File: config.mk
export PLATFORM = ihp-sg13g2
export DESIGN_NAME = local_injector
export DESIGN_NICKNAME = d
export VERILOG_FILES = /design/src/rtl/local_injector.sv
export SDC_FILE = /design/constraint.sdc
export NUM_CORES = 1
export LEC_CHECK = 0
export BUFFER_PORTS_ARGS = -buffer_cell sg13g2_buf_4
export CORE_UTILIZATION = 50
export CTS_BUF_LIST = sg13g2_buf_4
export CTS_CLUSTER_DIAMETER = 150
export CTS_CLUSTER_SIZE = 4
export DETAILED_ROUTE_END_ITERATION = 8
export GPL_TIMING_DRIVEN = 0
export PLACE_DENSITY = 0.89
export SETUP_SLACK_MARGIN = 0.02
export SYNTH_ARGS = -nofsm -noshare
export SYNTH_HDL_FRONTEND = slang
export SYNTH_SLANG_ARGS = --single-unit
File: constraint.sdc
create_clock -name clk -period 1.3 [get_ports clk]
set_clock_uncertainty 0.15 [all_clocks]
set_input_delay 0.26 -clock clk [delete_from_list [all_inputs] [get_ports clk]]
set_output_delay 0.26 -clock clk [all_outputs]
set_load 0.05 [all_outputs]
File: src/rtl/local_injector.sv
// Local-port packet injector: serialises one header flit and PKT_FLITS-1 payload
// flits into the router's local input, paced by credit-based flow control.
module local_injector #(
    parameter int BUF_DEPTH = 8,
    parameter int PKT_FLITS = 4
) (
    input  logic                         clk,
    input  logic                         reset,
    input  logic                         pkt_valid_i,
    output logic                         pkt_ready_o,
    input  logic [15:0]                  pkt_dest_i,
    input  logic [16*(PKT_FLITS-1)-1:0]  pkt_payload_i,
    output logic [15:0]                  flit_data_o,
    output logic                         flit_valid_o,
    input  logic                         credit_i,
    output logic [3:0]                   credits_o,
    output logic                         busy_o,
    output logic                         credit_err_o
);

    localparam int                IDX_W    = (PKT_FLITS > 1) ? $clog2(PKT_FLITS) : 1;
    localparam logic [IDX_W-1:0]  LAST_IDX = IDX_W'(PKT_FLITS - 1);
    localparam logic [3:0]        CRED_MAX = 4'(BUF_DEPTH);

    typedef enum logic {IDLE, SEND} state_e;

    state_e                         state_q, state_d;
    logic [IDX_W-1:0]               idx_q, idx_d;
    logic [3:0]                     credits_q, credits_d;
    logic                           flit_valid_q, flit_valid_d;
    logic [15:0]                    flit_data_q, flit_data_d;
    logic                           err_q, err_d;
    logic [15:0]                    dest_q, dest_d;
    logic [16*(PKT_FLITS-1)-1:0]    payload_q, payload_d;

    logic [PKT_FLITS-1:0][15:0]     flits;
    logic                           issue;

    // Flit 0 is the header; flit i is payload slice i-1.
    assign flits = {payload_q, dest_q};

    // A credit arriving this cycle is not counted until the next edge.
    assign issue = (state_q == SEND) && (credits_q != 4'd0);

    always_comb begin
        state_d      = state_q;
        idx_d        = idx_q;
        dest_d       = dest_q;
        payload_d    = payload_q;
        flit_data_d  = flit_data_q;
        flit_valid_d = issue;
        credits_d    = credits_q;
        err_d        = err_q;

        case (state_q)
            IDLE: begin
                if (pkt_valid_i) begin
                    dest_d    = pkt_dest_i;
                    payload_d = pkt_payload_i;
                    idx_d     = '0;
                    state_d   = SEND;
                end
            end
            SEND: begin
                if (issue) begin
                    flit_data_d = flits[idx_q];
                    idx_d       = idx_q + 1'b1;
                    if (idx_q == LAST_IDX) state_d = IDLE;
                end
            end
            default: state_d = IDLE;
        endcase

        case ({issue, credit_i})
            2'b10:   credits_d = credits_q - 4'd1;
            2'b01: begin
                if (credits_q == CRED_MAX) err_d = 1'b1;
                else                       credits_d = credits_q + 4'd1;
            end
            default: credits_d = credits_q;
        endcase
    end

    always_ff @(posedge clk or negedge reset) begin
        if (!reset) begin
            state_q      <= IDLE;
            idx_q        <= '0;
            credits_q    <= CRED_MAX;
            flit_valid_q <= 1'b0;
            flit_data_q  <= 16'h0000;
            err_q        <= 1'b0;
            dest_q       <= 16'h0000;
            payload_q    <= '0;
        end else begin
            state_q      <= state_d;
            idx_q        <= idx_d;
            credits_q    <= credits_d;
            flit_valid_q <= flit_valid_d;
            flit_data_q  <= flit_data_d;
            err_q        <= err_d;
            dest_q       <= dest_d;
            payload_q    <= payload_d;
        end
    end

    assign pkt_ready_o  = (state_q == IDLE);
    assign busy_o       = (state_q == SEND);
    assign flit_valid_o = flit_valid_q;
    assign flit_data_o  = flit_data_q;
    assign credits_o    = credits_q;
    assign credit_err_o = err_q;

endmodule
File: ihp-sg13g2_excerpts/config.mk
# Some lines of ihp-sg13g2/config.mk
# The design's config.mk overrides what is set with ?=.
export DONT_USE_CELLS += \
sg13g2_lgcp_1 \
sg13g2_sighold \
sg13g2_slgcp_1 \
sg13g2_dfrbp_2
export IO_PLACER_V ?= Metal2
export IO_PLACER_H ?= Metal3
export MIN_ROUTING_LAYER    ?= Metal2
export MAX_ROUTING_LAYER    ?= Metal5
File: ihp-sg13g2_excerpts/tech.lef
# Some lines of ihp-sg13g2/lef/sg13g2_tech.lef
LAYER Metal1
  TYPE ROUTING ;
  DIRECTION HORIZONTAL ;
  PITCH 0.42 ;
  WIDTH 0.16 ;
END Metal1
LAYER Metal2
  TYPE ROUTING ;
  DIRECTION VERTICAL ;
  PITCH 0.48 ;
  WIDTH 0.20 ;
END Metal2
LAYER Metal3
  TYPE ROUTING ;
  DIRECTION HORIZONTAL ;
  PITCH 0.42 ;
  WIDTH 0.20 ;
END Metal3
LAYER Metal4
  TYPE ROUTING ;
  DIRECTION VERTICAL ;
  PITCH 0.48 ;
  WIDTH 0.20 ;
END Metal4
LAYER Metal5
  TYPE ROUTING ;
  DIRECTION HORIZONTAL ;
  PITCH 0.42 ;
  WIDTH 0.20 ;
END Metal5
# Some lines of ihp-sg13g2/lef/sg13g2_stdcell.lef
SITE CoreSite
  CLASS CORE ;
  SIZE 0.48 BY 3.78 ;
END CoreSite
File: ihp-sg13g2_excerpts/setRC.tcl
# Some lines of ihp-sg13g2/setRC.tcl
# Resistance in kohm and capacitance in pF, per um of wire. Final timing uses extracted values instead.
set_layer_rc -layer Metal2 -resistance 2.53519E-03 -capacitance 1.69121E-04
set_layer_rc -layer Metal3 -resistance 1.54329E-03 -capacitance 1.82832E-04
set_layer_rc -layer Metal4 -resistance 6.31424E-04 -capacitance 1.66454E-04
set_layer_rc -layer Metal5 -resistance 6.84051E-04 -capacitance 8.57431E-05
set_wire_rc -signal -resistance 2.07259E-03 -capacitance 1.73072E-04
set_wire_rc -clock -resistance 2.48603E-03 -capacitance 1.44812E-04
File: ihp-sg13g2_excerpts/cells.lib
/* Parts of the Liberty data used for synthesis and timing (excerpt, values as in the source).
   Cells: for some kinds of gate, the type with the most instances after synthesis (run 1). Some
   cells of the worst setup path after layout (run 1) are included. Some of that path's arcs have
   their delay table, with only the index points near the path's slews and loads. Of an arc's
   conditions, only those that set its delay on the path are kept. The other tables are samples, cut
   to their first index points. Other cells, attributes and tables are omitted. */
/* ihp-sg13g2/lib/sg13g2_stdcell_typ_1p20V_25C.lib */
library (sg13g2_stdcell_typ_1p20V_25C) {
  delay_model : table_lookup;
  capacitive_load_unit (1,pf);
  leakage_power_unit : "1pW";
  time_unit : "1ns";
  voltage_unit : "1V";
  input_threshold_pct_fall : 50;
  input_threshold_pct_rise : 50;
  nom_temperature : 25;
  nom_voltage : 1.2;
  output_threshold_pct_fall : 50;
  output_threshold_pct_rise : 50;
  slew_lower_threshold_pct_fall : 20;
  slew_lower_threshold_pct_rise : 20;
  slew_upper_threshold_pct_fall : 80;
  slew_upper_threshold_pct_rise : 80;
  operating_conditions (sg13g2_stdcell_typ_1p20V_25C) {
    process : 1;
    temperature : 25;
    voltage : 1.2;
  }
  power_lut_template (POWER_7x7ds1) {
    variable_1 : input_transition_time;
    variable_2 : total_output_net_capacitance;
  }
  lu_table_template (TIMING_DELAY_7x7ds1) {
    variable_1 : input_net_transition;
    variable_2 : total_output_net_capacitance;
  }
  power_lut_template (passive_POWER_7x1ds1) {
    variable_1 : input_transition_time;
  }
  cell (sg13g2_buf_2) {
    area : 9.072;
    cell_leakage_power : 181.545;
    pin (X) {
      direction : "output";
      function : "A";
    }
    pin (A) {
      direction : "input";
      capacitance : 0.00261926;
      rise_capacitance : 0.002663;
      fall_capacitance : 0.00257552;
    }
  }
  cell (sg13g2_buf_8) {
    area : 23.5872;
    pin (X) {
      direction : "output";
      function : "A";
      timing () {
        related_pin : "A";
        timing_sense : positive_unate;
        timing_type : combinational;
        cell_rise (TIMING_DELAY_7x7ds1) {
          index_1 ("0.0186, 0.0966, 0.174");
          index_2 ("0.001, 0.1872");
          values ( \
            "0.0558704, 0.128711", \
            "0.0936785, 0.167695", \
            "0.118276, 0.194256" \
          );
        }
      }
    }
    pin (A) {
      direction : "input";
      capacitance : 0.00856578;
      rise_capacitance : 0.00870885;
      fall_capacitance : 0.00842272;
    }
  }
  cell (sg13g2_dfrbpq_1) {
    area : 48.9888;
    cell_leakage_power : 510.516;
    pin (Q) {
      direction : "output";
      function : "IQ";
    }
    pin (CLK) {
      direction : "input";
      capacitance : 0.00276968;
      rise_capacitance : 0.00296935;
      fall_capacitance : 0.00253673;
      internal_power () {
        rise_power (passive_POWER_7x1ds1) {
          index_1 ("0.0186, 0.0966, 0.174");
          values ( \
            "0.0110468, 0.0106605, 0.0106869" \
          );
        }
      }
    }
    pin (D) {
      direction : "input";
      capacitance : 0.00141962;
      rise_capacitance : 0.00140953;
      fall_capacitance : 0.00142972;
    }
    pin (RESET_B) {
      direction : "input";
      capacitance : 0.00508666;
      rise_capacitance : 0.00509659;
      fall_capacitance : 0.00507838;
    }
    ff (IQ,IQN) {
      clear : "RESET_B'";
      clocked_on : "CLK";
      next_state : "D";
    }
  }
  cell (sg13g2_dfrbpq_2) {
    area : 50.8032;
    pin (Q) {
      direction : "output";
      function : "IQ";
      timing () {
        related_pin : "CLK";
        timing_sense : non_unate;
        timing_type : rising_edge;
        cell_fall (TIMING_DELAY_7x7ds1) {
          index_1 ("0.0186, 0.0966");
          index_2 ("0.001, 0.0468, 0.078");
          values ( \
            "0.166796, 0.229169, 0.264228", \
            "0.204373, 0.266674, 0.301771" \
          );
        }
      }
    }
    pin (CLK) {
      direction : "input";
      capacitance : 0.00277906;
      rise_capacitance : 0.00297907;
      fall_capacitance : 0.00254571;
    }
    pin (D) {
      direction : "input";
      capacitance : 0.00142328;
      rise_capacitance : 0.00141333;
      fall_capacitance : 0.00143324;
    }
    pin (RESET_B) {
      direction : "input";
      capacitance : 0.00513072;
      rise_capacitance : 0.00514108;
      fall_capacitance : 0.00512209;
    }
    ff (IQ,IQN) {
      clear : "RESET_B'";
      clocked_on : "CLK";
      next_state : "D";
    }
  }
  cell (sg13g2_mux2_1) {
    area : 18.144;
    cell_leakage_power : 246.339;
    pin (X) {
      direction : "output";
      function : "(!S*A0)+(S*A1)";
      internal_power () {
        related_pin : "S";
        rise_power (POWER_7x7ds1) {
          index_1 ("0.0186, 0.0966");
          index_2 ("0.001, 0.0234");
          values ( \
            "0.00907677, 0.00945737", \
            "0.00898543, 0.00934673" \
          );
        }
      }
    }
    pin (A0) {
      direction : "input";
      capacitance : 0.00278055;
      rise_capacitance : 0.00282301;
      fall_capacitance : 0.00273808;
    }
    pin (A1) {
      direction : "input";
      capacitance : 0.00288461;
      rise_capacitance : 0.0029269;
      fall_capacitance : 0.00284232;
    }
    pin (S) {
      direction : "input";
      capacitance : 0.00505031;
      rise_capacitance : 0.00509659;
      fall_capacitance : 0.00500403;
    }
  }
  cell (sg13g2_mux2_2) {
    area : 19.9584;
    pin (X) {
      direction : "output";
      function : "(!S*A0)+(S*A1)";
      timing () {
        related_pin : "S";
        timing_sense : negative_unate;
        timing_type : combinational;
        when : "(A0 * !A1)";
        cell_fall (TIMING_DELAY_7x7ds1) {
          index_1 ("0.0186, 0.0966");
          index_2 ("0.001, 0.0468");
          values ( \
            "0.15996, 0.238554", \
            "0.193317, 0.272163" \
          );
        }
      }
    }
    pin (A0) {
      direction : "input";
      capacitance : 0.00277208;
      rise_capacitance : 0.00281155;
      fall_capacitance : 0.0027326;
    }
    pin (A1) {
      direction : "input";
      capacitance : 0.00287527;
      rise_capacitance : 0.00291488;
      fall_capacitance : 0.00283566;
    }
    pin (S) {
      direction : "input";
      capacitance : 0.00504218;
      rise_capacitance : 0.0050886;
      fall_capacitance : 0.00499575;
    }
  }
  cell (sg13g2_o21ai_1) {
    area : 9.072;
    cell_leakage_power : 126.64;
    pin (Y) {
      direction : "output";
      function : "!((A1+A2)*B1)";
      timing () {
        related_pin : "A1";
        timing_sense : negative_unate;
        timing_type : combinational;
        cell_rise (TIMING_DELAY_7x7ds1) {
          index_1 ("0.0186, 0.0966, 0.174");
          index_2 ("0.001, 0.0234, 0.039");
          values ( \
            "0.0668415, 0.223627, 0.330984", \
            "0.0953483, 0.256032, 0.363672", \
            "0.113884, 0.283765, 0.391799" \
          );
        }
      }
    }
    pin (A1) {
      direction : "input";
      capacitance : 0.00337155;
      rise_capacitance : 0.00346418;
      fall_capacitance : 0.00327892;
    }
    pin (A2) {
      direction : "input";
      capacitance : 0.0033406;
      rise_capacitance : 0.00352754;
      fall_capacitance : 0.00315366;
    }
    pin (B1) {
      direction : "input";
      capacitance : 0.00320963;
      rise_capacitance : 0.00329962;
      fall_capacitance : 0.00311964;
    }
  }
  cell (sg13g2_or2_2) {
    area : 10.8864;
    pin (X) {
      direction : "output";
      function : "(A+B)";
      timing () {
        related_pin : "B";
        timing_sense : positive_unate;
        timing_type : combinational;
        cell_fall (TIMING_DELAY_7x7ds1) {
          index_1 ("0.0186, 0.0966, 0.174");
          index_2 ("0.001, 0.0468");
          values ( \
            "0.114227, 0.192783", \
            "0.148559, 0.22736", \
            "0.176515, 0.256731" \
          );
        }
      }
    }
    pin (A) {
      direction : "input";
      capacitance : 0.00245609;
      rise_capacitance : 0.00244437;
      fall_capacitance : 0.00246782;
    }
    pin (B) {
      direction : "input";
      capacitance : 0.00228363;
      rise_capacitance : 0.00233603;
      fall_capacitance : 0.00223122;
    }
  }
}
Cells and area after synthesis (run 1), for the excerpt's cell types
instances and area
  library cell      count  area (µm²)
  dfrbpq_1          89     4360.0
  mux2_1            66     1197.5
  mux2_2            16     319.3
  o21ai_1           10     90.7
  buf_2             7      63.5
  buf_8             3      70.8
  or2_2             2      21.8
  other types (20)  55     1036.0
  total             248    7159.6

Slew, load and delay along the final worst setup path (run 1)
Extracted parasitics: loads include the wires, and delays are computed at the effective capacitance, not at the whole load.

start of the path
  path type = register to register
  launch clock arrival = 0.2794 ns

arc by arc
  library cell  pins      edges         input wire delay (ns)  slew at the input (ns)  load capacitance (pF)  cell delay (ns)  output arrival (ns)
  dfrbpq_2      CLK to Q  rise to fall  0.0000                 0.0436                  0.0237                 0.2095           0.4889
  buf_16        A to X    fall to fall  0.0004                 0.0488                  0.0076                 0.0786           0.5679
  or2_2         B to X    fall to fall  0.0001                 0.0186                  0.0108                 0.1309           0.6989
  o21ai_1       A1 to Y   fall to rise  0.0001                 0.0433                  0.0094                 0.1354           0.8344
  buf_8         A to X    rise to rise  0.0000                 0.1281                  0.0266                 0.1138           0.9483
  buf_16        A to X    rise to rise  0.0006                 0.0311                  0.0617                 0.0736           1.0225
  buf_16        A to X    rise to rise  0.0016                 0.0289                  0.0588                 0.0718           1.0958
  mux2_2        S to X    rise to fall  0.0016                 0.0281                  0.0063                 0.1730           1.2704

end of the path
  data arrival time = 1.2705 ns
  data required time = 1.3185 ns
  path slack = 0.0479 ns

==> summary.md, run 1 <==
| Metric | Value |
|---|---|
| Outcome | finished with violations |
| Violated checks | max-fanout violations |
| Critical path type | flip-flop to flip-flop |
| RSZ-0062 raised after global routing | true |
| Critical Path RT | 1320 ps |
| Worst-Margin Slew | 279 ps |
| Fin crit share | 0.963 |
| Register area share after synthesis | 0.609 |
| CTS Buf Count | 17 |
| Fmax achieved | 799 MHz |
| Vias in the first global route | 2904 |
| Setup-failing EPs final | 0 |
| Cell Pwr Density | 1160 nW/um^2 |
| Starting Density | 0.513 |
| Worst setup EP type | flip-flop |
| Reg-to-Reg Start | credits_o[0] |
| Pwr Total | 12.0 mW |
| VDD IR-drop max | 10.1 mV |
| Via-per-instance ratio | 6.06 |
| Post-synthesis cell count | 248 |
| Die Height | 155 um |
| Mapped Area | 7160 sq um |
| Clk sink count | 89 |
| N_taps | 0 |
| Slew margin rel. | 0.889 |
| Max-fanout violation count | 1 |
| Slew Limit Fails | 0 |
| Final Hold Viols | 0 |
| Share of cells above drive strength 1 | 0.336 |
| Area post-placement | 8720 sq um |
| HP Class | primary input to flip-flop |
| Die Width | 155 um |
| Via Count | 2829 |
| Root Driver | buf_4 |
| YS warnings | 1 |
| Post-DR wirelength/cell | 33.7 um |
| Final wirelength | 15700 um |
| Crit path DAT | 1270 ps |
| DRC viols | 0 |
| Dpl hpwl | 10900 um |
| First-pass GRT wire length | 21800 um |
| DRT Metal2 WL | 9170 um |
| CTS tree | built |
| ANT cells | 0 |
| Final instance area | 10400 sq um |
| Most common cell after layout, fill and taps aside | buf_4 |
| Fin nets | 530 |
| Final min period | 1250 ps |
| GP Congestion | 0.526 |
| WL Metal4 | 653 um |
| Worst-Skew Late Latency | 280 ps |
| Largest net degree at the start of global routing | 17 |
| Layout area overhead | 44.6% |
| Num rows | 31 |
| Layout fillers | 496 |
| Commonest cells after routing, fill and taps aside | buf_4 (112), dfrbpq_1 (86), mux2_1 (66), dlygate4sd3_1 (64), buf_1 (28) |
| Count of state elements after synthesis | 89 |
| Die ar. | 23900 sq um |
| Worst hold start | credit_i |
| 1st-iter DRT viols | 165 |
| ANT nets after route | 0 |
| Initial antenna violation count | 0 |
| Leak | 342 nW |
| Core Region | 13900 sq um |
| Total global routing overflow | 0 |
| Syn nets | 316 |
| Crit path launch type | flip-flop |
| Clock Pin Slew Worst Setup and Hold Paths | 50 ps |
| PortBufs | 91 |
| Metal3 wire length | 5910 um |
| DR pass1 iterations | 5 |
| H-Tree Depth | 4 |
| Post-Syn Area per Cell | 28.9 sq um |
| Max-Cap Viols | 0 |
| CP Max Fanout | 8 |
| Total GRT Usage | 0.0831 |
| Yosys cell types | 27 |
| Max Buffers Root-to-Sink | 2 |
| Boundary Pins | 92 |
| Critical Path Source | credits_o[0] |
sequential cells by signal, summed over array words and instances (netlist names):
register	count
credit_err_o	1
payload_q	48
dest_q	16
busy_o	1
idx_q	2
flit_valid_o	1
credits_o	4
flit_data_o	16
synth_stat cells, drive strengths merged:
cell type,n,area (sq um)
dfrbpq,89,4360
mux2,82,1520
mux4,16,610
buf,15,247
o21ai,10,90.7
inv,6,32.7
nor2b,4,36.3
a21oi,3,27.2
nand2,3,21.8
nor3,3,27.2
or2,3,30.8
a21o,2,25.4
nand2b,2,18.1
nand3b,2,25.4
a221oi,1,14.5
a22oi,1,10.8
nand3,1,9.07
nand4,1,10.9
nor2,1,7.26
nor4,1,10.9
or3,1,12.7
xnor2,1,14.5
per-stage QoR:
stage,TNS (ps),hold slack [ps],setup slack [ps],util,instances
floorplan,0,149,36.4,-,248
global placement,-3750,126,-104,0.608,339
detailed placement,-25360,145,-695,0.625,371
CTS,0,0.390,20.1,0.682,418
global route,-53.8,18.3,-15.8,0.742,467
finish,0,43.5,47.9,0.742,467
per-layer routing:
metal   GRT usage  share of wire  up-vias
Metal2      0.221           0.58     1310
Metal5          0              0        -
Metal3      0.123           0.38       83
Metal4          0          0.041        0
Metal1          -              -     1436
where the power goes:
part	internal, mW	total (mW)	switching, mW
clock network	0.493	1.08	0.587
logic	2.95	4.84	1.88
registers	5.60	6.12	0.516
area by class of cell:
type                            count  area, sq um  area share
Timing Repair Buffer              197         2970       0.287
Buffer                             13          178      0.0172
Inverter                            6         32.7     0.00315
Sequential cell                    89         4370       0.422
Multi-Input combinational cell    138         2520       0.244
Clock buffer                       17          247      0.0238
Clock inverter                      7         38.1     0.00368
worst paths after layout:
kind / endpoint / slack (ps) / cells after the start
max: flit_data_o[14] / 50 / 7
max in group asynchronous: dest_q[2] / 280 / 4
min: credit_err_o / 40 / 3
min in group asynchronous: payload_q[45] / 140 / 2
min reg2reg: credit_err_o / 150 / 2
max reg2reg: flit_data_o[14] / 50 / 7
cell families after synthesis:
kind of cell / synth area share
mux: 0.297
flops: 0.609
simple gates: 0.0294
buf+inv: 0.0390
xor+xnor: 0.00203
compound gates: 0.0236
worst max-delay path: stages, from the launching register on:
cell and delay [ps]:
dfrbpq_2 210, buf_16 80, or2_2 130, o21ai_1 140, buf_8 110, buf_16 70
buf_16 70, mux2_2 170
repair_timing:
action | 4_1_cts | 5_1_grt
setup endpoints to repair | 64 | 52
hold endpoints to repair | 15 | 49
hold buffers | 15 | 49
resized for setup | 40 | 6
pin swaps | 2 | 1
setup buffers | 10 | 0
No activity file was read; power rests on OpenSTA's default activity.
==> inputs of run 2 (changes only) <==
Settings changed: CORE_UTILIZATION 50 to 49, CTS_BUF_LIST sg13g2_buf_4 to not set, PLACE_DENSITY 0.89 to 0.88.
==> run 2 against run 1 <==
Net effect:
- the flow still finishes with violations (max-fanout violations)
- sequential power barely moved
- clock power is 53% higher
- sequential cell count did not move
- largest power group unchanged
- highest routed layer unchanged
==> summary.md, run 2 (same netlist as run 1, synthesis figures left out) <==
| Metric | Value |
|---|---|
| Max Buffers Root-to-Sink | 2 (unchanged) |
| Via Count | 2910 (+2.9%) |
| CTS Buf Count | 17 (unchanged) |
| Clock Pin Slew Worst Setup and Hold Paths | 40 ps (about the same) |
| Critical Path RT | 1360 ps (+40 ps) |
| Critical path type | flip-flop to flip-flop |
| Share of cells above drive strength 1 | 0.338 (+0.00211) |
| Place WS | -677 ps (+18.7 ps) |
| Most common cell after layout, fill and taps aside | buf_4 |
| Outcome | finished with violations |
| Die ar. | 24300 sq um (+1.6%) |
| Worst hold start | credit_err_o |
| Commonest cells after routing, fill and taps aside | buf_4 (97), dfrbpq_1 (84), mux2_1 (66), dlygate4sd3_1 (66) |
| DR pass1 iterations | 4 (-1) |
| RSZ-0062 raised after global routing | true |
| Final Hold Viols | 0 (unchanged) |
| Crit path DAT | 1320 ps (+50 ps) |
| Fin nets | 533 (+0.57%) |
| Via-per-instance ratio | 6.19 (+2.2%) |
| Post-DR wirelength/cell | 34.6 um (+2.5%) |
| Critical Path Slowest Stage Cell | dfrbpq_1 |
| Crit-path max cell delay | 170 ps (-40 ps) |
| Slew margin rel. | 0.899 (+0.0104) |
| Fin crit share | 0.966 (+0.00277) |
| First-pass GRT wire length | 24200 um (+11%) |
| Max-Cap Viols | 0 (unchanged) |
| DRC viols | 0 (unchanged) |
| CP Max Fanout | 8 (unchanged) |
| Leak | 351 nW (+2.6%) |
| Die Width | 156 um (+0.78%) |
| Reg-to-Reg Start | idx_q[1] |
| PortBufs | 91 (unchanged) |
| Layout area overhead | 47.1% |
| Final min period | 1260 ps (+3.60 ps) |
| Worst-Margin Slew | 253 ps (-26.0 ps) |
| Boundary Pins | 92 (unchanged) |
| Vias in the first global route | 3096 (+6.6%) |
| Starting Density | 0.507 (-0.00613) |
| Root Driver | buf_4 |
| Num rows | 31 (unchanged) |
| Dpl hpwl | 10700 um (-1.8%) |
| Fin util | 0.746 (+0.00385) |
| R2R Setup Slk | 40 ps (about the same) |
| Worst setup EP type | flip-flop |
| Core Region | 14100 sq um (+1.2%) |
| ANT cells | 0 (unchanged) |
| Number of flip-flops under the largest register name | 48 (unchanged) |
| Worst hold stages | 2 (-1) |
| ANT nets after route | 0 (unchanged) |
| 1st-iter DRT viols | 157 (-4.8%) |
| HP Class | flip-flop to flip-flop |
| Hold path endpoint | credit_err_o |
| Violated checks | max-fanout violations |
| Initial antenna violation count | 0 (unchanged) |
| Total global routing overflow | 0 (unchanged) |
| RR Endpoint | flit_data_o[13] |
| Worst-Skew Late Latency | 330 ps (+50 ps) |
| CTS tree | built |
| Pwr Total | 12.6 mW (+4.8%) |
| Final wirelength | 16200 um (+3.2%) |
| GP Congestion | 0.526 (about the same) |
| VDD IR-drop max | 16.8 mV (+66%) |
| Setup-failing EPs final | 0 (unchanged) |
| Largest Register | payload_q |
| Slew Limit Fails | 0 (unchanged) |
| Cell Pwr Density | 1200 nW/um^2 (+3.0%) |
| N_taps | 0 (unchanged) |
| H-Tree Depth | 4 (unchanged) |
| Reg2reg path depth | 6 (-1) |
| Max-fanout violation count | 1 (unchanged) |
| Clk sink count | 89 (unchanged) |
| Crit path launch type | flip-flop |
| Worst-path cell chain | buf_2 > buf_4 > buf_2 > buf_4 > mux4_1 > mux2_2 |
| Buf/Inv on CP | 4 (unchanged) |
| Final setup margin | 44.3 ps (-3.60 ps) |
| Total GRT Usage | 0.0927 (+0.00960) |
| Largest net degree at the start of global routing | 17 (unchanged) |
| CP top delay family | buffers and inverters |
| Die Height | 156 um (+0.78%) |
| Fmax achieved | 796 MHz (-0.29%) |
[run 2: routing by layer]
layer | routed length, um | vias up | track usage | part of all wire
Metal1 | - | 1446 | - | -
Metal2 | 9500 | 1381 | 0.254 | 0.59
Metal3 | 5920 | 83 | 0.126 | 0.36
Metal4 | 818 | 0 | 0.00714 | 0.050
Metal5 | 0 | - | 0 | 0
[run 2: worst max path at each step]
| stage | from | to | slack [ps] | cells after the start |
|---|---|---|---|---|
| 6_report | idx_q[1] | flit_data_o[13] | 40 | 6 |
| 3_5_place_dp | credits_o[0] | flit_data_o[11] | -680 | 9 |
| 4_1_cts | credits_o[2] | flit_data_o[11] | 20 | 8 |
| 3_3_place_gp | pkt_valid_i | payload_q[23] | -100 | 5 |
| 2_1_floorplan | credits_o[0] | flit_data_o[10] | 40 | 6 |
| 5_1_grt | credits_o[0] | flit_data_o[10] | 8 | 7 |
[run 2: final cells by class]
| type | count | area (sq um) |
|---|---|---|
| buffer | 14 | 240 |
| clock buffer | 17 | 392 |
| clock inverter | 7 | 38.1 |
| fill | 485 | 3580 |
| inverter | 6 | 32.7 |
| multi-input combinational | 138 | 2520 |
| sequential | 89 | 4370 |
| timing repair buffer | 199 | 2940 |
[run 2: stage by stage]
| stage | instances | cell area [sq um] | TNS [ps] | hold WS, ps |
|---|---|---|---|---|
| final | 470 | 10500 | 0 | 145 |
| after global routing | 470 | 10500 | 0 | 173 |
| after CTS | 469 | 10500 | 0 | 143 |
| after detailed placement | 371 | 8720 | -26250 | 133 |
| after global placement | 339 | 8480 | -4100 | 126 |
| after floorplan | 248 | 7160 | 0 | 149 |
[run 2: worst register-to-register path, delay by kind of cell (launching register included)]
family / cells / stage delay [ps]
flip-flops: 1 / 170
multiplexers: 2 / 310
buffers and inverters: 4 / 510
[run 2: timing repair]
action / in CTS / in global routing
gates resized for setup: 39 / 12
hold endpoints to repair: 66 / 0
pin swaps: 2 / 2
setup buffers: 9 / 3
hold buffers: 66 / 0
gates cloned: 0 / 0
setup endpoints to repair: 60 / 67
[run 2: report_power, final]
| part | internal [mW] | switching (mW) |
|---|---|---|
| Clock | 0.943 | 0.709 |
| Sequential | 5.62 | 0.537 |
| Combinational | 2.93 | 1.88 |
| Total | 9.48 | 3.13 |
==> inputs of run 3 (changes only) <==
Settings changed: REMOVE_ABC_BUFFERS set to 1.
==> run 3 against run 2 <==
Net effect:
- the run still ends with max-fanout violations unresolved
- via count decreased by 7.5%
- largest power group unchanged
- combinational power is 6.9% lower
- critical path depth rose by 1
- critical endpoint is now flit_data_o[11]
- final cell count shrank 1.7%
- setup slack lost 15 ps
==> summary.md, run 3 (same netlist as run 1, synthesis figures left out) <==
| Metric | Value |
|---|---|
| Outcome | finished with violations |
| Violated checks | max-fanout violations |
| HP Class | primary input to flip-flop |
| Total GRT Usage | 0.0815 (-0.0112) |
| Die ar. | 24300 sq um (unchanged) |
| Final setup margin | 29.5 ps (-14.8 ps) |
| VDD IR-drop max | 15.8 mV (-5.9%) |
| Max-Cap Viols | 0 (unchanged) |
| First-pass GRT wire length | 21800 um (-9.9%) |
| Clock Pin Slew Worst Setup and Hold Paths | 40 ps (about the same) |
| GP Congestion | 0.532 (+1.0%) |
| Share of cells above drive strength 1 | 0.331 (-0.00713) |
| DRC viols | 0 (unchanged) |
| Worst-Margin Slew | 275 ps (+21.8 ps) |
| NetSw | 2.95 mW (-5.8%) |
| Via Count | 2693 (-7.5%) |
| Initial antenna violation count | 0 (unchanged) |
| Layout area overhead | 44.4% |
| Fin nets | 525 (-1.5%) |
| Die Width | 156 um (unchanged) |
| Dpl hpwl | 9630 um (-10%) |
| Total global routing overflow | 0 (unchanged) |
| CP Max Fanout | 8 (unchanged) |
| Post-DR wirelength/cell | 30.7 um (-11%) |
| Setup-failing EPs final | 0 (unchanged) |
| Worst setup EP type | flip-flop |
| Fin util | 0.732 (-0.0139) |
| ANT cells | 0 (unchanged) |
| 1st-iter DRT viols | 148 (-5.7%) |
| Crit path launch type | flip-flop |
| Slew Limit Fails | 0 (unchanged) |
| ANT nets after route | 0 (unchanged) |
| Max-fanout violation count | 1 (unchanged) |
| CTS Buf Count | 17 (unchanged) |
| Final instance area | 10300 sq um (-1.9%) |
| Area post-placement | 8520 sq um (-2.2%) |
| Critical Path RT | 1360 ps (about the same) |
| Internal | 9.27 mW (-2.2%) |
| Fin crit share | 0.977 (+0.0114) |
| Worst hold start | pkt_valid_i |
| Fin cells | 462 (-1.7%) |
| Setup tns final | 0 ps (unchanged) |
| Worst-Skew Late Latency | 330 ps (about the same) |
| Clock share of power | 0.132 (about the same) |
| DR pass1 iterations | 4 (unchanged) |
| Vias in the first global route | 2967 (-4.2%) |
| Reg power frac | 0.501 (+0.013) |
| Starting Density | 0.507 (unchanged) |
| Critical path type | flip-flop to flip-flop |
| Crit path DAT | 1330 ps (about the same) |
| Commonest cells after routing, fill and taps aside | buf_4 (99), dfrbpq_1 (86), mux2_1 (66), dlygate4sd3_1 (66), buf_1 (26) |
| Num rows | 31 (unchanged) |
| Fin Hold WS | 136 ps (-8.70 ps) |
| Leak | 357 nW (+1.9%) |
| Reg-to-Reg Start | credits_o[0] |
| Placed cells | 364 (-1.9%) |
| Place WS | -439 ps (+238 ps) |
| Final wirelength | 14200 um (-13%) |
| Slew margin rel. | 0.890 (-0.00869) |
| Final min period | 1270 ps (+14.8 ps) |
| Die Height | 156 um (unchanged) |
| Net Sw Frac | 0.241 (-0.00698) |
| RSZ-0062 raised after global routing | true |
| Fmax achieved | 787 MHz (-1.2%) |
| Root Driver | buf_4 |
| Clk sink count | 89 (unchanged) |
| Pwr Total | 12.2 mW (-3.1%) |
| Boundary Pins | 92 (unchanged) |
| Number of flip-flops under the largest register name | 48 (unchanged) |
| Final Hold Viols | 0 (unchanged) |
| Largest Register | payload_q |
| CTS tree | built |
| N_taps | 0 (unchanged) |
| Core Region | 14100 sq um (unchanged) |
| Critical Path Source | credits_o[0] |
| Largest net degree at the start of global routing | 17 (unchanged) |
| Layout fillers | 499 (+2.9%) |
| Via-per-instance ratio | 5.83 (-5.9%) |
| Most common cell after layout, fill and taps aside | buf_4 |
| PortBufs | 91 (unchanged) |
| Cell Pwr Density | 1180 nW/um^2 (-1.3%) |
| H-Tree Depth | 4 (unchanged) |
| Max Buffers Root-to-Sink | 2 (unchanged) |
| Combinational cell fraction of total power | 0.367 (-0.014) |
[run 3: what timing repair did]
action	CTS	global route
setup buffers	1	8
hold buffers	66	0
pin swaps	1	0
endpoints found under the hold margin	66	0
resized for setup	31	18
endpoints found under the setup margin	81	54
[run 3: final timing paths]
| path | end | slack (ps) | depth (start not counted) |
|---|---|---|---|
| setup / recovery | flit_data_o[11] | 30 | 7 |
| hold / removal | busy_o | 140 | 4 |
| min in group asynchronous | idx_q[1] | 270 | 3 |
| hold reg to reg | credit_err_o | 140 | 2 |
| setup reg to reg | flit_data_o[11] | 30 | 7 |
| max in group asynchronous | payload_q[41] | 110 | 6 |
[run 3: critical path, stage by stage (launching register included)]
cell and delay (ps):
dfrbpq_2 190, buf_8 80, or2_2 150, o21ai_1 90, buf_2 140, buf_16 110, buf_16 70, mux2_2 160
[run 3: cell type report]
cell class	instances	area (sq um)	share of cell area
Clock inverter	7	38.1	0.00369
Multi-Input combinational cell	138	2520	0.244
Timing Repair Buffer	205	2980	0.289
Sequential cell	89	4370	0.422
Inverter	6	34.5	0.00333
Clock buffer	17	392	0.0379
[run 3: per-layer routing]
layer   routed length (um)  share of wire  track usage
Metal2                8100           0.57        0.210
Metal3                5860           0.41        0.124
Metal4                 230          0.016     0.000940
Metal5                   0              0            0
[run 3: power by group through the flow]
stage	clock, mW	sequential (mW)	combinational, mW
5_1_grt	1.75	6.25	4.75
3_5_place_dp	0	6.12	3.94
4_1_cts	1.64	6.12	4.24
6_report	1.62	6.13	4.48
3_3_place_gp	0	6.34	3.86
2_1_floorplan	0	6.64	2.45
